File: src/rtl/pmem_line_adaptor_if.sv
// Bus bundle between the cache miss path and the 64-bit burst memory port.
// Signal directions are named from the adaptor's point of view.
interface pmem_line_adaptor_if #(
    parameter int unsigned LINE_W  = 256,
    parameter int unsigned BURST_W = 64,
    parameter int unsigned ADDR_W  = 32
);
    logic [ADDR_W-1:0]  address_i;
    logic               read_i;
    logic               write_i;
    logic [LINE_W-1:0]  line_i;
    logic [LINE_W-1:0]  line_o;
    logic               resp_o;
    logic [ADDR_W-1:0]  address_o;
    logic               read_o;
    logic               write_o;
    logic [BURST_W-1:0] burst_o;
    logic [BURST_W-1:0] burst_i;
    logic               resp_i;

    modport slave (
        input  address_i, read_i, write_i, line_i, burst_i, resp_i,
        output line_o, resp_o, address_o, read_o, write_o, burst_o
    );

    modport master (
        output address_i, read_i, write_i, line_i, burst_i, resp_i,
        input  line_o, resp_o, address_o, read_o, write_o, burst_o
    );
endinterface

File: src/rtl/pmem_line_adaptor.sv
// Converts single line fill/writeback requests into BEATS-long memory bursts.
// One transaction in flight; beats always ordered lowest address first.
module pmem_line_adaptor #(
    parameter int unsigned LINE_W  = 256,
    parameter int unsigned BURST_W = 64,
    parameter int unsigned BEATS   = LINE_W / BURST_W,
    parameter int unsigned ADDR_W  = 32
) (
    input logic                   clk,
    input logic                   rst,
    pmem_line_adaptor_if.slave    bus_io
);
    localparam int unsigned CNT_W = $clog2(BEATS);
    localparam int unsigned OFF_W = $clog2(LINE_W / 8);

    typedef enum logic [1:0] {StIdle, StRdBurst, StWrBurst, StDone} state_e;

    state_e                         state_q, state_d;
    logic [CNT_W-1:0]               beat_cnt_q, beat_cnt_d;
    logic [BEATS-1:0][BURST_W-1:0]  fill_q, fill_d;
    logic [BEATS-1:0][BURST_W-1:0]  wb_q, wb_d;
    logic [ADDR_W-1:0]              addr_q, addr_d;
    logic                           last_beat;
    logic [ADDR_W-1:0]              addr_aligned;
    logic                           unused_addr_lsbs;

    assign last_beat        = (beat_cnt_q == CNT_W'(BEATS - 1));
    assign addr_aligned     = {bus_io.address_i[ADDR_W-1:OFF_W], {OFF_W{1'b0}}};
    assign unused_addr_lsbs = ^bus_io.address_i[OFF_W-1:0];

    always_ff @(posedge clk) begin
        if (!rst) begin
            state_q    <= StIdle;
            beat_cnt_q <= '0;
            fill_q     <= '0;
            wb_q       <= '0;
            addr_q     <= '0;
        end else begin
            state_q    <= state_d;
            beat_cnt_q <= beat_cnt_d;
            fill_q     <= fill_d;
            wb_q       <= wb_d;
            addr_q     <= addr_d;
        end
    end

    always_comb begin
        state_d    = state_q;
        beat_cnt_d = beat_cnt_q;
        fill_d     = fill_q;
        wb_d       = wb_q;
        addr_d     = addr_q;
        unique case (state_q)
            StIdle: begin
                // Writeback wins so the victim line leaves before the fill lands.
                if (bus_io.write_i) begin
                    addr_d     = addr_aligned;
                    wb_d       = bus_io.line_i;
                    beat_cnt_d = '0;
                    state_d    = StWrBurst;
                end else if (bus_io.read_i) begin
                    addr_d     = addr_aligned;
                    beat_cnt_d = '0;
                    state_d    = StRdBurst;
                end
            end
            StRdBurst: begin
                if (bus_io.resp_i) begin
                    fill_d[beat_cnt_q] = bus_io.burst_i;
                    beat_cnt_d         = beat_cnt_q + CNT_W'(1);
                    if (last_beat) state_d = StDone;
                end
            end
            StWrBurst: begin
                if (bus_io.resp_i) begin
                    beat_cnt_d = beat_cnt_q + CNT_W'(1);
                    if (last_beat) state_d = StDone;
                end
            end
            StDone: begin
                beat_cnt_d = '0;
                state_d    = StIdle;
            end
            default: state_d = StIdle;
        endcase
    end

    assign bus_io.line_o    = fill_q;
    assign bus_io.address_o = addr_q;
    assign bus_io.read_o    = (state_q == StRdBurst);
    assign bus_io.write_o   = (state_q == StWrBurst);
    assign bus_io.resp_o    = (state_q == StDone);
    assign bus_io.burst_o   = wb_q[beat_cnt_q];
endmodule

File: src/flat_wrapper.sv
// flat-port wrapper written by rule: the top's interface ports become plain ports
module pmem_line_adaptor_flat 
#(
    parameter int unsigned LINE_W  = 256,
    parameter int unsigned BURST_W = 64,
    parameter int unsigned BEATS   = LINE_W / BURST_W,
    parameter int unsigned ADDR_W  = 32
)
  (clk, rst, bus_io_address_i, bus_io_read_i, bus_io_write_i, bus_io_line_i, bus_io_burst_i, bus_io_resp_i, bus_io_line_o, bus_io_resp_o, bus_io_address_o, bus_io_read_o, bus_io_write_o, bus_io_burst_o);
  pmem_line_adaptor_if #(.LINE_W(LINE_W), .BURST_W(BURST_W), .ADDR_W(ADDR_W)) bus_io_i ();
  input logic clk;
  input logic rst;
  input wire logic [$bits(bus_io_i.address_i)-1:0] bus_io_address_i;
  input wire logic [$bits(bus_io_i.read_i)-1:0] bus_io_read_i;
  input wire logic [$bits(bus_io_i.write_i)-1:0] bus_io_write_i;
  input wire logic [$bits(bus_io_i.line_i)-1:0] bus_io_line_i;
  input wire logic [$bits(bus_io_i.burst_i)-1:0] bus_io_burst_i;
  input wire logic [$bits(bus_io_i.resp_i)-1:0] bus_io_resp_i;
  output wire logic [$bits(bus_io_i.line_o)-1:0] bus_io_line_o;
  output wire logic [$bits(bus_io_i.resp_o)-1:0] bus_io_resp_o;
  output wire logic [$bits(bus_io_i.address_o)-1:0] bus_io_address_o;
  output wire logic [$bits(bus_io_i.read_o)-1:0] bus_io_read_o;
  output wire logic [$bits(bus_io_i.write_o)-1:0] bus_io_write_o;
  output wire logic [$bits(bus_io_i.burst_o)-1:0] bus_io_burst_o;
  assign bus_io_i.address_i = bus_io_address_i;
  assign bus_io_i.read_i = bus_io_read_i;
  assign bus_io_i.write_i = bus_io_write_i;
  assign bus_io_i.line_i = bus_io_line_i;
  assign bus_io_i.burst_i = bus_io_burst_i;
  assign bus_io_i.resp_i = bus_io_resp_i;
  assign bus_io_line_o = bus_io_i.line_o;
  assign bus_io_resp_o = bus_io_i.resp_o;
  assign bus_io_address_o = bus_io_i.address_o;
  assign bus_io_read_o = bus_io_i.read_o;
  assign bus_io_write_o = bus_io_i.write_o;
  assign bus_io_burst_o = bus_io_i.burst_o;
  pmem_line_adaptor #(.LINE_W(LINE_W), .BURST_W(BURST_W), .BEATS(BEATS), .ADDR_W(ADDR_W)) u_core (.clk(clk), .rst(rst), .bus_io(bus_io_i));
endmodule
File: config.mk
export PLATFORM = ihp-sg13g2
export DESIGN_NAME = pmem_line_adaptor_flat
export DESIGN_NICKNAME = d
export VERILOG_FILES = /design/src/rtl/pmem_line_adaptor_if.sv /design/src/rtl/pmem_line_adaptor.sv /design/src/flat_wrapper.sv
export SDC_FILE = /design/constraint.sdc
export NUM_CORES = 1
export LEC_CHECK = 0
export BUFFER_PORTS_ARGS = -buffer_cell sg13g2_buf_4
export CAP_MARGIN = 20
export CORE_UTILIZATION = 40
export DETAILED_ROUTE_END_ITERATION = 10
export GPL_ROUTABILITY_DRIVEN = 0
export PLACE_DENSITY = 0.62
export SYNTH_ARGS = -nofsm -noshare
export SYNTH_HDL_FRONTEND = slang
export SYNTH_SLANG_ARGS = --single-unit
File: constraint.sdc
create_clock -name clk -period 1.5 [get_ports clk]
set_input_delay 0.075 -clock clk [delete_from_list [all_inputs] [get_ports clk]]
set_output_delay 0.075 -clock clk [all_outputs]
set_load 0.03 [all_outputs]
File: ihp-sg13g2_excerpts/config.mk
# Some lines of ihp-sg13g2/config.mk
# The design's config.mk overrides what is set with ?=.
export DONT_USE_CELLS += \
sg13g2_lgcp_1 \
sg13g2_sighold \
sg13g2_slgcp_1 \
sg13g2_dfrbp_2
export IO_PLACER_V ?= Metal2
export IO_PLACER_H ?= Metal3
export CORE_MARGIN ?= 17.5
export PLACE_DENSITY ?= 0.65
export MIN_ROUTING_LAYER    ?= Metal2
export MAX_ROUTING_LAYER    ?= Metal5
File: ihp-sg13g2_excerpts/tech.lef
# Some lines of ihp-sg13g2/lef/sg13g2_tech.lef
LAYER Metal1
  TYPE ROUTING ;
  DIRECTION HORIZONTAL ;
  PITCH 0.42 ;
  WIDTH 0.16 ;
END Metal1
LAYER Metal2
  TYPE ROUTING ;
  DIRECTION VERTICAL ;
  PITCH 0.48 ;
  WIDTH 0.20 ;
END Metal2
LAYER Metal3
  TYPE ROUTING ;
  DIRECTION HORIZONTAL ;
  PITCH 0.42 ;
  WIDTH 0.20 ;
END Metal3
LAYER Metal4
  TYPE ROUTING ;
  DIRECTION VERTICAL ;
  PITCH 0.48 ;
  WIDTH 0.20 ;
END Metal4
LAYER Metal5
  TYPE ROUTING ;
  DIRECTION HORIZONTAL ;
  PITCH 0.42 ;
  WIDTH 0.20 ;
END Metal5
# Some lines of ihp-sg13g2/lef/sg13g2_stdcell.lef
SITE CoreSite
  CLASS CORE ;
  SIZE 0.48 BY 3.78 ;
END CoreSite
File: ihp-sg13g2_excerpts/setRC.tcl
# Some lines of ihp-sg13g2/setRC.tcl
# kohm/um and pF/um, for estimates until the routed wires are extracted.
set_layer_rc -layer Metal2 -resistance 2.53519E-03 -capacitance 1.69121E-04
set_layer_rc -layer Metal3 -resistance 1.54329E-03 -capacitance 1.82832E-04
set_layer_rc -layer Metal4 -resistance 6.31424E-04 -capacitance 1.66454E-04
set_layer_rc -layer Metal5 -resistance 6.84051E-04 -capacitance 8.57431E-05
set_wire_rc -signal -resistance 2.07259E-03 -capacitance 1.73072E-04
set_wire_rc -clock -resistance 2.48603E-03 -capacitance 1.44812E-04
File: ihp-sg13g2_excerpts/cells.lib
/* Excerpt of the cell library that the flow read, with its values unchanged. Cells: for some kinds
   of gate, the type with the most instances after synthesis of the first run. Some cells of the
   worst setup path after layout of the first run are included. Some of that path's arcs have their
   delay table, in full. Where several tables fit an arc's edges, the slowest sets its delay; tables
   that set no delay on this path are left out. Further tables are examples, with their first few
   index points only. Other cells, attributes and tables are omitted. */
/* ihp-sg13g2/lib/sg13g2_stdcell_typ_1p20V_25C.lib */
library (sg13g2_stdcell_typ_1p20V_25C) {
  delay_model : table_lookup;
  capacitive_load_unit (1,pf);
  leakage_power_unit : "1pW";
  time_unit : "1ns";
  voltage_unit : "1V";
  nom_temperature : 25;
  nom_voltage : 1.2;
  operating_conditions (sg13g2_stdcell_typ_1p20V_25C) {
    process : 1;
    temperature : 25;
    voltage : 1.2;
  }
  lu_table_template (TIMING_DELAY_7x7ds1) {
    variable_1 : input_net_transition;
    variable_2 : total_output_net_capacitance;
  }
  power_lut_template (passive_POWER_7x1ds1) {
    variable_1 : input_transition_time;
  }
  cell (sg13g2_a21oi_1) {
    area : 9.072;
    cell_leakage_power : 114.477;
    pin (Y) {
      direction : "output";
      function : "!((A1*A2)+B1)";
    }
    pin (A1) {
      direction : "input";
      capacitance : 0.00301392;
    }
    pin (A2) {
      direction : "input";
      capacitance : 0.00304949;
    }
    pin (B1) {
      direction : "input";
      capacitance : 0.00287829;
    }
  }
  cell (sg13g2_and2_1) {
    area : 9.072;
    cell_leakage_power : 137.61;
    pin (X) {
      direction : "output";
      function : "(A*B)";
    }
    pin (A) {
      direction : "input";
      capacitance : 0.00254256;
    }
    pin (B) {
      direction : "input";
      capacitance : 0.00253612;
    }
  }
  cell (sg13g2_buf_4) {
    area : 14.5152;
    pin (X) {
      direction : "output";
      function : "A";
      timing () {
        related_pin : "A";
        timing_sense : positive_unate;
        timing_type : combinational;
        cell_fall (TIMING_DELAY_7x7ds1) {
          index_1 ("0.0186, 0.0966, 0.174, 0.3294, 0.6408, 1.263, 2.5074");
          index_2 ("0.001, 0.0936, 0.156, 0.2592, 0.432, 0.72, 1.2");
          values ( \
            "0.0624446, 0.126646, 0.162059, 0.219971, 0.3164, 0.47678, 0.744084", \
            "0.0998451, 0.165055, 0.200625, 0.258456, 0.354944, 0.515315, 0.782426", \
            "0.124525, 0.191821, 0.227359, 0.285247, 0.381483, 0.541902, 0.809068", \
            "0.159644, 0.231784, 0.267445, 0.325087, 0.421314, 0.581694, 0.848629", \
            "0.206049, 0.287523, 0.324136, 0.381138, 0.476863, 0.636349, 0.903047", \
            "0.260422, 0.356317, 0.393672, 0.451581, 0.546171, 0.704788, 0.970741", \
            "0.316414, 0.433542, 0.476436, 0.536923, 0.632485, 0.792146, 1.05667" \
          );
        }
      }
    }
    pin (A) {
      direction : "input";
      capacitance : 0.00370215;
    }
  }
  cell (sg13g2_dfrbpq_1) {
    area : 48.9888;
    cell_leakage_power : 510.516;
    pin (Q) {
      direction : "output";
      function : "IQ";
      timing () {
        related_pin : "CLK";
        timing_sense : non_unate;
        timing_type : rising_edge;
        cell_rise (TIMING_DELAY_7x7ds1) {
          index_1 ("0.0186, 0.0966, 0.174, 0.3294, 0.6408, 1.263, 2.5074");
          index_2 ("0.001, 0.0234, 0.039, 0.0648, 0.108, 0.18, 0.3");
          values ( \
            "0.156312, 0.221556, 0.264872, 0.336742, 0.456284, 0.655461, 0.98727", \
            "0.193883, 0.259702, 0.303134, 0.374646, 0.494267, 0.693571, 1.02603", \
            "0.219552, 0.28525, 0.328671, 0.400172, 0.519756, 0.718981, 1.05283", \
            "0.258003, 0.323679, 0.367198, 0.438686, 0.558207, 0.75734, 1.0894", \
            "0.313349, 0.378983, 0.422406, 0.494019, 0.613563, 0.812697, 1.14462", \
            "0.389671, 0.455303, 0.498808, 0.570266, 0.689911, 0.889149, 1.22102", \
            "0.492522, 0.55849, 0.601935, 0.673454, 0.793027, 0.992345, 1.32417" \
          );
        }
      }
    }
    pin (CLK) {
      direction : "input";
      capacitance : 0.00276968;
      internal_power () {
        rise_power (passive_POWER_7x1ds1) {
          index_1 ("0.0186, 0.0966, 0.174");
          values ( \
            "0.0110468, 0.0106605, 0.0106869" \
          );
        }
      }
    }
    pin (D) {
      direction : "input";
      capacitance : 0.00141962;
    }
    pin (RESET_B) {
      direction : "input";
      capacitance : 0.00508666;
    }
    ff (IQ,IQN) {
      clear : "RESET_B'";
      clocked_on : "CLK";
      next_state : "D";
    }
  }
  cell (sg13g2_mux4_1) {
    area : 38.1024;
    pin (X) {
      direction : "output";
      function : "(A0*(!S0*!S1))+(A1*(S0*!S1))+(A2*(!S0*S1))+(A3*(S0*S1))";
      timing () {
        related_pin : "S0";
        timing_sense : negative_unate;
        timing_type : combinational;
        when : "(A2 * !A3 * S1)";
        cell_fall (TIMING_DELAY_7x7ds1) {
          index_1 ("0.0186, 0.0966, 0.174, 0.3294, 0.6408, 1.263, 2.5074");
          index_2 ("0.001, 0.0234, 0.039, 0.0648, 0.108, 0.18, 0.3");
          values ( \
            "0.194835, 0.275779, 0.316005, 0.376246, 0.473544, 0.633285, 0.898353", \
            "0.234428, 0.315231, 0.355565, 0.416041, 0.513167, 0.672991, 0.938279", \
            "0.259685, 0.3404, 0.380296, 0.440952, 0.538142, 0.697789, 0.963171", \
            "0.296848, 0.377372, 0.417106, 0.477745, 0.574825, 0.734406, 0.999884", \
            "0.352369, 0.433161, 0.472763, 0.533236, 0.630368, 0.789764, 1.05485", \
            "0.432988, 0.514317, 0.554269, 0.61458, 0.711835, 0.871289, 1.13639", \
            "0.545097, 0.628162, 0.66899, 0.729649, 0.827378, 0.987331, 1.25271" \
          );
        }
      }
    }
    pin (A0) {
      direction : "input";
      capacitance : 0.0027824;
    }
    pin (A1) {
      direction : "input";
      capacitance : 0.00275974;
    }
    pin (A2) {
      direction : "input";
      capacitance : 0.00278105;
    }
    pin (A3) {
      direction : "input";
      capacitance : 0.00284281;
    }
    pin (S0) {
      direction : "input";
      capacitance : 0.00824878;
    }
    pin (S1) {
      direction : "input";
      capacitance : 0.00501805;
    }
  }
  cell (sg13g2_nand3_1) {
    area : 9.072;
    cell_leakage_power : 87.1848;
    pin (Y) {
      direction : "output";
      function : "!(A*B*C)";
    }
    pin (A) {
      direction : "input";
      capacitance : 0.00287977;
    }
    pin (B) {
      direction : "input";
      capacitance : 0.00300949;
    }
    pin (C) {
      direction : "input";
      capacitance : 0.00297917;
    }
  }
  cell (sg13g2_o21ai_1) {
    area : 9.072;
    cell_leakage_power : 126.64;
    pin (Y) {
      direction : "output";
      function : "!((A1+A2)*B1)";
    }
    pin (A1) {
      direction : "input";
      capacitance : 0.00337155;
    }
    pin (A2) {
      direction : "input";
      capacitance : 0.0033406;
    }
    pin (B1) {
      direction : "input";
      capacitance : 0.00320963;
    }
  }
}
# Yosys cells after proc, flatten, opt, wreduce, memory -nomap -nowiden
# Cells that the tools add are included.
# word_totals
ff_bits	548
inputBits	357
out_inout_bits	355
elab_cells	46
# classes
add_sub_neg	1
magnitude_cmp	2
n_eq_ne	7
muxes	16
reduce_logical	9
# ops
cell	n
bitwise mux 256 bit	1
binary-select mux 64 bit (select 2 bit)	1
demux 64 bit (select 2 bit)	1
two-way mux 64 bit	2
two-way mux 32 bit	2
two-way mux 2 bit	7
case mux 2 bit (3 select lines)	2
AND reduction 2 bit	4
== test 2 bit (second input constant)	3
!= test 2 x 1 -> 1 bit (second input constant)	2
less-than comparator 2 x 3 -> 1 bit (second input constant)	1
!= test 3 bit (second input constant)	1
AND reduction 3 bit	1
adder 2 x 1 -> 2 bit (second input constant)	1
== test 2 x 1 -> 1 bit (second input constant)	1
>= comparator 2 x 1 -> 1 bit (second input constant)	1
logical NOT 2 bit	1
nonzero test 2 bit	1
OR reduction 2 bit	1
logical AND 1 bit	1

# Logic depth before layout (Yosys ltp)
# Gate-level depths: netlist of the first run.
# logic_depth
depth_word	5
depth_mapped	7

# Worst setup path after synthesis of the first run
# OpenSTA, ideal clock, no wires.
# synth_timing
path_kind	register to register
start	register u_core.state_q[0]
end	register u_core.fill_q, in the netlist u_core.bus_io.line_o[195]
arrival_time_ps	961
setup_slack_ps	417
stages_incl_launch_ff	8
n_path_buf	4
synth_period_minus_slack_ps	1083
path_cell_list	dfrbpq_1 -> buf_16 -> and3_2 -> buf_2 -> and3_2 -> buf_8 -> buf_8 -> mux2_1
# synth_between
elab_chain_cells	2
# synth_lines
item	line	rtl
start: declaration	pmem_line_adaptor.sv:18	state_e state_q, state_d;
start signal: assignment	pmem_line_adaptor.sv:33	state_q <= StIdle;
start signal: assignment	pmem_line_adaptor.sv:39	state_q <= state_d;
== test 2 x 1 -> 1 bit	pmem_line_adaptor.sv:53	unique case (state_q)
AND reduction 2 bit (no source line)	n/a	
end signal: assignment	pmem_line_adaptor.sv:41	fill_q <= fill_d;
end: declaration	pmem_line_adaptor.sv:20	logic [BEATS-1:0][BURST_W-1:0] fill_q, fill_d;
# No other way between the ends.
# A chain may end at the register's enable or synchronous reset.

# Final worst setup path of the first run
# layout_timing
start	register u_core.beat_cnt_q[0]
end	output bus_io_burst_o[62]
# layout_between
elab_chain_cells	2
# layout_lines
item	line	rtl
start: declaration	pmem_line_adaptor.sv:19	logic [CNT_W-1:0] beat_cnt_q, beat_cnt_d;
start signal: assignment	pmem_line_adaptor.sv:40	beat_cnt_q <= beat_cnt_d;
binary-select mux 64 bit (select 2 bit)	pmem_line_adaptor.sv:93	assign bus_io.burst_o = wb_q[beat_cnt_q];
two-way mux 64 bit (not written as such)	pmem_line_adaptor.sv:93	
end: declaration	flat_wrapper.sv:24	output wire logic [$bits(bus_io_i.burst_o)-1:0] bus_io_burst_o;
# No other way between the ends. The select of a mux whose other input is x is not followed.

# Use of the excerpt's cells after synthesis of the first run
# synth_cells_by_type
cell_type	n	total_area_um2
dfrbpq_1	543	26600.9
and2_1	324	2939.3
a21oi_1	287	2603.7
o21ai_1	287	2603.7
nand3_1	284	2576.4
mux4_1	64	2438.6
buf_4	43	624.2
other types (20)	557	7876.3
all cells	2389	48263.0

# Cell delays on the worst setup path of the routed design of the first run
# With extracted wires. A load is pins plus wire; the timer also models wire resistance, so a delay can differ from the table's value at that load.
# layout_launch
path_kind	register to output
launch_clk_at_ns	0.3370
# layout_path_arcs
cell_type	pins	edge_in_out	input_wire_delay_ns	input_slew_ns	output_load_pF	cell_delay_ns	out_arrival_ns
dfrbpq_1	CLK -> Q	rise -> rise	0.0000	0.0255	0.0111	0.1891	0.5262
buf_4	A -> X	rise -> rise	0.0001	0.0544	0.0441	0.1246	0.6509
buf_4	A -> X	rise -> rise	0.0018	0.0595	0.0537	0.1353	0.7880
buf_4	A -> X	rise -> rise	0.0013	0.0688	0.0352	0.1257	0.9150
mux4_1	S0 -> X	rise -> fall	0.0002	0.0514	0.0251	0.2965	1.2117
buf_4	A -> X	fall -> fall	0.0008	0.1032	0.0340	0.1250	1.3375
# layout_path_end
arrival_time_ns	1.3380
required_time_ns	1.4250
setup_slack_ns	0.0870

==> qor.yml, run 1 <==
yosys:
  synth_cell_types: 27
  synthTopCellsByCount: "543 x dfrbpq_1, 324 x and2_1, 287 x a21oi_1, 287 x o21ai_1, 284 x nand3_1"
  synth_top_area_cell: "dfrbpq_1"
  synth-warning-count: 1
  ys_top_cells_by_area: "dfrbpq_1 55%, mux2_1 9.6%, and2_1 6.1%"
  synth_seq_cells: 543
  seq_area_frac_synth: 0.551
  postSynthCellCount: 2389
  netlist_area_sq_um: 48300
  synth_area_per_cell_sq_um: 20.2
  synth.most_common_cell: "dfrbpq_1"
  netlist.area_leader.share: 0.551
  ys_dominant_reg_cell: "dfrbpq_1"
placement:
  io_buffers: 701
  dp_hpwl_um: 107000
  placed_area_sq_um: 62400
drt:
  wl_metal3_um: 65000
  ant_nets: 0
  avgViaCountPerCell: 5.56
  remaining_drc_errors: 0
  drt_pass1_iterations: 5
  wl_metal4_um: 2590
  drt-wirelength-per-cell_um: 32.6
  wl_metal2_um: 68100
  first_iter_violations: 1077
  wl_um: 136000
  num_vias: 23100
cells_and_area:
  syn2layout_area_growth_pct: 50.1
  drive_above_1_share: 0.215
  seq_area_sq_um: 26600
  final_area_sq_um: 72500
  final.fill_count: 5770
  multi_input_area_sq_um: 18000
  antenna_cells: 0
  nets: 4509
global_route:
  grt_usage: 0.118
  grt_pass1_wl_um: 198000
  grt_max_degree: 17
  antenna_found_initial: 0
  grt_overflow: 0
  grt_pass1_vias: 24600
clock_network:
  htreeDepth: 4
  cts_root_buffer: "buf_16"
  tritoncts: "built"
  clk_path_buf_depth: 3
  clk_pin_slew_worst_paths_ns: 0.03
  clkSinkCount: 543
  clk_latency_ns: 0.34
  cts_made_buffers: 85
floorplan:
  die_h_um: 382
  io_pins: 712
  nWellTaps: 0
  die_x_um: 382
  fp.dieArea_sq_um: 146000
  rows: 91
  core-area_sq_um: 119000
  start_util: 0.404
timing:
  whs_ns: 0.0705
  hold_viol: 0
  tightestPinTransition_ns: 0.378
  fin_crit_ns: 1.41
  drv_slew: 0
  rsz0062_at_grt: "true"
  setup_viol: 0
  fin_skew_ns: 0.00634
  fin_crit_sh: 0.942
  max_clock_freq_ghz: 0.708
  relSlewSlack: 0.849
  drv_fanout: 1
pwr:
  p_seq_frac: 0.535
  pwr-share-clk: 0.365
  internal_power_uw: 31600
  switching_share: 0.174
  powerDensity_nw_per_um2: 528
  leakage_uw: 3.62
  ir_drop_uv: 9440
  power_frac_comb: 0.100
  power.switching_uw: 6640
critical_path:
  critical_path_class: "reg -> out"
  start_kind: "flip-flop"
  required_ns: 1.42
  cp_data_arrival_time_ns: 1.34
  reg2reg_depth: 7
  worst_r2r_startpoint: "u_core.state_q[1]$_SDFFE_PN0P_"
  cp-end-kind: "primary output"
  crit_fanout: 6
  r2r_setup_slack_ns: 0.12
  timing.rr.end: "u_core.wb_q[235]$_SDFFE_PN0P_"
min_path:
  hold_end: "u_core.state_q[0]$_SDFFE_PN0P_"
  hold_depth: 4
  hold_start: "bus_io_read_i"
  hold_path.class: "in -> reg"
run_status:
  violations: "fanout limit"
  outcome: "finished with violations"
flow_run:
  drv_cap: 0
[cell type report]
type	count	area share
timing repair buffer	1445	0.268
tie	548	0.0549
clock inverter	1	0.0000751
inverter	4	0.000476
clock buffer	97	0.0607
sequential	543	0.367
multi-input combinational	1525	0.249
[routing by layer]
metal,GRT usage,part of all wire,vias to the layer above
Metal1,-,-,11900
Metal2,0.271,0.50,10900
Metal4,0.00385,0.019,11
Metal3,0.203,0.48,387
Metal5,0,0.00018,-
[placed cells by master, fill, tap and decap left out, drive strengths merged]
cell,synthesis,final
buf,315,1202
tiehi,1,543
dfrbpq,543,543
dlygate4sd3,0,340
and2,324,324
o21ai,287,287
a21oi,287,287
nand3,284,284
mux2,256,256
mux4,64,64
nor2,6,6
tielo,1,5
inv,4,5
or2,3,3
nor2b,2,2
and3,2,2
nand3b,2,2
nand2b,2,2
nand4,2,2
nand2,1,1
xor2,1,1
nor4,1,1
a21o,1,1
[power by group through the flow]
stage                     registers (uW)  clock network, uW  logic, uW
after floorplan                    20600                  0       1760
after global placement             20600                  0       3100
after detailed placement           20600                  0       3150
after CTS                          20500              14100       3760
after global routing               20500              14600       4100
final                              20500              13900       3830
[state kept, by name, summed over array words and instances (netlist names)]
name / count
u_core.bus_io.line_o: 256
u_core.wb_q: 256
u_core.bus_io.address_o: 27
u_core.beat_cnt_q: 2
u_core.state_q: 2
[cells by family after synthesis]
family          count (synthesis)  synth area share
flops                         543             0.551
buf+inv                       319            0.0749
mux                           320             0.147
other cells                     2          0.000301
compound gates                575             0.108
simple gates                  629             0.118
xor+xnor                        1          0.000301
[metrics by stage]
stage	setup TNS (ns)	setup WS, ns	total power (uW)	instances	util
6_report	0	0.0870	38200	4163	0.607
5_1_grt	-0.103	-0.0148	39200	4163	0.607
4_1_cts	0	0.0153	38300	4163	0.607
3_5_place_dp	0	0.169	23800	3725	0.522
3_3_place_gp	0	0.202	23700	3725	0.522
2_1_floorplan	0	0.417	22400	2935	-
[what timing repair did]
| item | in CTS | in global routing |
|---|---|---|
| endpoints found under the hold margin | 469 | 0 |
| hold buffers | 340 | 0 |
| resized for setup | 24 | 5 |
| endpoints found under the setup margin | 48 | 16 |
| setup buffers | 0 | 0 |
[critical path, stage by stage, from the launching register on]
cell and delay, ns:
dfrbpq_1 0.19, buf_4 0.12, buf_4 0.14, buf_4 0.13, mux4_1 0.30, buf_4 0.12
[worst max-delay path by stage]
stage	from	to	slack [ns]
after global routing	u_core.beat_cnt_q[0]$_SDFFE_PN0P_	bus_io_burst_o[56]	-0.01
final	u_core.beat_cnt_q[0]$_SDFFE_PN0P_	bus_io_burst_o[62]	0.09
after CTS	u_core.beat_cnt_q[0]$_SDFFE_PN0P_	bus_io_burst_o[5]	0.02
after detailed placement	u_core.state_q[1]$_SDFFE_PN0P_	u_core.wb_q[235]$_SDFFE_PN0P_	0.17
after floorplan	u_core.state_q[0]$_SDFFE_PN0P_	u_core.bus_io.line_o[195]$_SDFFE_PN0P_	0.42
after global placement	u_core.state_q[1]$_SDFFE_PN0P_	u_core.bus_io.line_o[162]$_SDFFE_PN0P_	0.20
(Power assumes the default switching activity.)
==> run 2, diff against run 1 <==
==> constraint.sdc (replaced) <==
create_clock -name clk -period 1.5 [get_ports clk]
set_input_delay 0 -clock clk [delete_from_list [all_inputs] [get_ports clk]]
set_output_delay 0 -clock clk [all_outputs]
set_load 0.03 [all_outputs]
==> run 2 against run 1 <==
Net effect: the flow still finishes with violations (fanout limit); count of clock-buffer cells in the layout unchanged; cell count grew 0.36%; register-to-register slack is essentially flat; largest power group unchanged; highest routed layer unchanged.
==> qor.yml, run 2 (synthesis results as in run 1) <==
drt:
  drt_pass1_iterations: 4
  drt-wirelength-per-cell_um: 32.4
  wl_metal2_um: 67400
  num_vias: 23100
  wl_metal4_um: 2590
  avgViaCountPerCell: 5.53
  wl_um: 136000
  first_iter_violations: 1252
  remaining_drc_errors: 0
  wl_metal3_um: 65300
  ant_nets: 0
timing:
  finalSetupTns_ns: 0
  rsz0062_at_grt: "false"
  drv_slew: 0
  fin_crit_ns: 1.39
  fin_skew_ns: 0.0121
  whs_ns: 0.219
  relSlewSlack: 0.892
  hold_viol: 0
  max_clock_freq_ghz: 0.718
  tightestPinTransition_ns: 0.271
  drv_fanout: 1
  setup_viol: 0
  fin_crit_sh: 0.928
critical_path:
  critical_path_class: "reg -> out"
  worst_r2r_startpoint: "u_core.state_q[0]$_SDFFE_PN0P_"
  crit_end: "bus_io_burst_o[56]"
  required_ns: 1.50
  crit_fanout: 8
  critPathMaxStageDelay_ns: 0.34
  r2r_setup_slack_ns: 0.13
  cp_data_arrival_time_ns: 1.39
  critical_path.startpoint: "u_core.beat_cnt_q[0]$_SDFFE_PN0P_"
  cp-end-kind: "primary output"
  cp_common_cell: "buf_4"
  crit_slowest_cell: "mux4_1"
  start_kind: "flip-flop"
  path_cells: "buf_4 > buf_2 > mux4_1 > buf_4"
  timing.rr.end: "u_core.wb_q[232]$_SDFFE_PN0P_"
  reg2reg_depth: 6
floorplan:
  core-area_sq_um: 119000
  fp.dieArea_sq_um: 146000
  start_util: 0.404
  die_x_um: 382
  nWellTaps: 0
  die_h_um: 382
  io_pins: 712
  rows: 91
cells_and_area:
  nets: 4524
  antenna_cells: 0
  final_area_sq_um: 72400
  syn2layout_area_growth_pct: 50.0
  final_cell_mix: "718 x buf_4, 543 x dfrbpq_1, 543 x tiehi, 354 x dlygate4sd3_1, 329 x buf_1"
  drive_above_1_share: 0.210
  final_common_cell: "buf_4"
  final.fill_count: 5760
clock_network:
  cts_root_buffer: "buf_16"
  tritoncts: "built"
  cts_setup_buffers: 0
  cts_made_buffers: 85
  htreeDepth: 4
  clk_pin_slew_worst_paths_ns: 0.03
  clk_path_buf_depth: 3
  clk_latency_ns: 0.34
  clkSinkCount: 543
global_route:
  busiest_layer: "Metal2"
  metal3_usage: 0.204
  grt_pass1_wl_um: 199000
  metal4_usage: 0.00171
  metal2_usage: 0.272
  grt_usage: 0.118
  antenna_found_initial: 2
  grt_max_degree: 17
  grt_pass1_vias: 24600
  grt_overflow: 0
pwr:
  powerDensity_nw_per_um2: 528
  ir_drop_uv: 9360
  leakage_uw: 3.62
placement:
  io_buffers: 701
  placed_area_sq_um: 62100
  dp_hpwl_um: 106000
run_status:
  outcome: "finished with violations"
  violations: "fanout limit"
min_path:
  hold_path.class: "in -> reg"
flow_run:
  drv_cap: 0
run 2: cell count changes in the layout (fill, tap and decap cells not counted):
cell	before	now
buf_2	41	45
buf_8	31	14
dfrbpq_1	542	543
dfrbpq_2	1	0
buf_1	309	329
buf_4	724	718
dlygate4sd3_1	340	354
run 2: final cells by class:
type                            count  area, sq um  share of cell area
Sequential cell                   543        26600               0.368
Timing Repair Buffer             1460        19300               0.267
Multi-Input combinational cell   1525        18000               0.249
Clock buffer                       97         4400              0.0608
Tie cell                          548         3980              0.0549
Inverter                            4         34.5            0.000476
Clock inverter                      1         5.44           0.0000752
run 2: per-stage QoR:
step           instances  power (uW)  setup slack [ns]   util
2_1_floorplan       2935       22400             0.417      -
3_3_place_gp        3725       23700             0.205  0.520
3_5_place_dp        3726       23700             0.135  0.520
4_1_cts             4178       38300          -0.00176  0.606
5_1_grt             4178       39200         0.0000262  0.606
6_report            4178       38200             0.108  0.606
run 2: what timing repair did:
| item | 4_1_cts | 5_1_grt |
|---|---|---|
| gates resized for setup | 12 | 9 |
| setup endpoints to repair | 52 | 28 |
| endpoints found under the hold margin | 542 | 0 |
| hold buffers | 354 | 0 |
| pin swaps | 0 | 0 |
run 2: where the power goes:
group,switching [uW],internal (uW)
Sequential,193,20300
Combinational,1890,1920
Clock,4560,9380
Total,6640,31600
run 2: worst min path at each step:
stage | start | end | slack (ns) | cells after the start
after floorplan | bus_io_line_i[220] | u_core.wb_q[220]$_SDFFE_PN0P_ | 0.11 | 2
after detailed placement | bus_io_line_i[78] | u_core.wb_q[78]$_SDFFE_PN0P_ | 0.18 | 3
after global routing | bus_io_line_i[37] | u_core.wb_q[37]$_SDFFE_PN0P_ | 0.17 | 4
after global placement | bus_io_line_i[40] | u_core.wb_q[40]$_SDFFE_PN0P_ | 0.18 | 3
final | bus_io_line_i[37] | u_core.wb_q[37]$_SDFFE_PN0P_ | 0.22 | 4
after CTS | bus_io_address_i[14] | u_core.bus_io.address_o[14]$_SDFFE_PN0P_ | 0.13 | 4
run 2: critical path: cells and delay by family, from the launching register on:
kind                   cells  cell delay, ns
buffers and inverters      3            0.51
DFF                        1            0.20
muxes                      1            0.34
run 2: routing by layer:
metal	share of wire	vias up
Metal5	0.0017	-
Metal4	0.019	16
Metal3	0.48	460
Metal2	0.50	10700
Metal1	-	11900
==> run 3, diff against run 2 <==
--- a/config.mk
+++ b/config.mk
@@ -7,10 +7,11 @@
 export LEC_CHECK = 0
 export BUFFER_PORTS_ARGS = -buffer_cell sg13g2_buf_4
 export CAP_MARGIN = 20
-export CORE_UTILIZATION = 40
+export CORE_MARGIN = 22
+export CORE_UTILIZATION = 33
 export DETAILED_ROUTE_END_ITERATION = 10
 export GPL_ROUTABILITY_DRIVEN = 0
-export PLACE_DENSITY = 0.62
+export PLACE_DENSITY = 0.53
 export SYNTH_ARGS = -nofsm -noshare
 export SYNTH_HDL_FRONTEND = slang
 export SYNTH_SLANG_ARGS = --single-unit
==> run 3 against run 2 <==
Net effect: the flow still finishes with violations (fanout limit); core utilization down 10 points; global-route usage down 1.9 points; count of clock-buffer cells in the layout unchanged; worst hold slack worse by 0.0014 ns; critical path type is now reg -> reg; cell count up 0.14%.
==> qor.yml, run 3 (synthesis results as in run 1) <==
pwr:
  p_seq_frac: 0.534
  power_frac_comb: 0.100
  switching_share: 0.176
  leakage_uw: 5.15
  ir_drop_uv: 10400
  power.switching_uw: 6730
  powerDensity_nw_per_um2: 527
  pwr-share-clk: 0.366
  internal_power_uw: 31600
global_route:
  antenna_found_initial: 4
  grt_overflow: 0
  grt_usage: 0.0994
  grt_max_degree: 17
  grt_pass1_vias: 24900
  grt_pass1_wl_um: 204000
placement:
  io_buffers: 701
  dp_hpwl_um: 114000
  place_ws_ns: 0.0111
  dpl.cell_count: 3735
clock_network:
  clk_path_buf_depth: 3
  clk_pin_slew_worst_paths_ns: 0.02
  clk_latency_ns: 0.34
  cts_root_buffer: "buf_16"
  htreeDepth: 4
  tritoncts: "built"
  clkSinkCount: 543
  cts_setup_buffers: 0
  cts_made_buffers: 85
run_status:
  outcome: "finished with violations"
  violations: "fanout limit"
drt:
  first_iter_violations: 1024
  wl_metal3_um: 68400
  drt-wirelength-per-cell_um: 34.0
  wl_metal4_um: 2270
  drt_pass1_iterations: 4
  remaining_drc_errors: 0
  wl_metal2_um: 71300
  avgViaCountPerCell: 5.45
  num_vias: 22800
  ant_nets: 0
  wl_um: 142000
cells_and_area:
  drive_above_1_share: 0.219
  syn2layout_area_growth_pct: 50.6
  final_common_cell: "buf_4"
  final.fill_count: 7854
  stdcell_count: 4184
  final_cell_mix: "723 x buf_4, 543 x tiehi, 541 x dfrbpq_1, 351 x dlygate4sd3_1, 324 x and2_1"
  antenna_cells: 0
  nets: 4530
min_path:
  hold_path.class: "in -> reg"
  hold_end: "u_core.wb_q[71]$_SDFFE_PN0P_"
  hold_depth: 4
  hold_start: "bus_io_line_i[71]"
floorplan:
  rows: 100
  io_pins: 712
  start_util: 0.334
  fp.dieArea_sq_um: 182000
  nWellTaps: 0
  die_x_um: 426
  die_h_um: 426
  core-area_sq_um: 144000
timing:
  setup_viol: 0
  hold_viol: 0
  drv_slew: 0
  fin_crit_ns: 1.36
  relSlewSlack: 0.861
  tightestPinTransition_ns: 0.350
  drv_fanout: 1
  setup_slack_ns: 0.139
  max_clock_freq_ghz: 0.735
  rsz0062_at_grt: "false"
  fin_skew_ns: 0.0124
  fin_crit_sh: 0.907
critical_path:
  critical_path_class: "reg -> reg"
  crit_fanout: 8
  cp-end-kind: "flip-flop"
  timing.rr.end: "u_core.bus_io.address_o[8]$_SDFFE_PN0P_"
  reg2reg_depth: 7
  worst_r2r_startpoint: "u_core.state_q[0]$_SDFFE_PN0P_"
  r2r_setup_slack_ns: 0.14
  required_ns: 1.70
  cp_data_arrival_time_ns: 1.57
  critical_path.startpoint: "u_core.state_q[0]$_SDFFE_PN0P_"
  start_kind: "flip-flop"
flow_run:
  drv_cap: 0
run 3: changes by cell type in the layout (fill, tap and decap cells not counted), moves of 2 or more:
| cell | change |
|---|---|
| buf_1 | -28 |
| buf_2 | +20 |
| buf_8 | +12 |
| buf_4 | +5 |
| dlygate4sd3_1 | -3 |
| dfrbpq_1 | -2 |
| dfrbpq_2 | +2 |
run 3: power groups by stage:
stage	Sequential [uW]	Clock, uW	Combinational (uW)
final	20500	14000	3840
after floorplan	20600	0	1760
after global placement	20600	0	3150
after CTS	20500	14200	3810
after detailed placement	20600	0	3180
after global routing	20500	14800	4130
run 3: how the worst max path moves through the flow:
stage	slack [ns]	endpoint	cells after the start
after floorplan	0.42	u_core.bus_io.line_o[195]$_SDFFE_PN0P_	7
after global placement	0.1	u_core.state_q[0]$_SDFFE_PN0P_	5
after detailed placement	0.01	u_core.wb_q[195]$_SDFFE_PN0P_	8
after CTS	-0.005	bus_io_burst_o[44]	4
after global routing	0.006	bus_io_burst_o[30]	5
final	0.14	u_core.bus_io.address_o[8]$_SDFFE_PN0P_	7
run 3: final cells by class:
type	count	area, sq um	area share
clock buffers	97	4400	0.0605
clock inverters	1	5.44	0.0000749
inverters	4	34.5	0.000474
multi-input cells	1525	18000	0.248
flip-flops and latches	543	26600	0.366
tie cells	548	3980	0.0547
repair buffers	1466	19600	0.270
run 3: repair_timing:
action,in CTS,in global routing
pin swaps,0,1
cloned,0,0
gates resized for setup,32,13
hold buffers,351,0
endpoints found under the setup margin,68,105
endpoints found under the hold margin,536,0
run 3: layer usage:
metal	vias up	part of all wire	track usage
Metal5	-	0.00025	0
Metal4	8	0.016	0.00199
Metal3	312	0.48	0.173
Metal2	10600	0.50	0.228
Metal1	11900	-	-
run 3: through the flow:
stage	cell area [sq um]	hold slack (ns)	total power, uW	setup TNS (ns)	utilization
global placement	62300	0.178	23700	0	0.432
finish	72700	0.218	38300	0	0.503
floorplan	52200	0.107	22400	0	-
CTS	72600	0.128	38500	-0.00748	0.503
detailed placement	62400	0.178	23800	0	0.432
global route	72700	0.107	39400	0	0.503
run 3: critical path, stage by stage (launching register included):
cell,delay (ns)
dfrbpq_1,0.22
buf_2,0.14
nor2_2,0.09
buf_1,0.17
buf_2,0.16
buf_1,0.19
nand3_1,0.15
a21oi_1,0.11
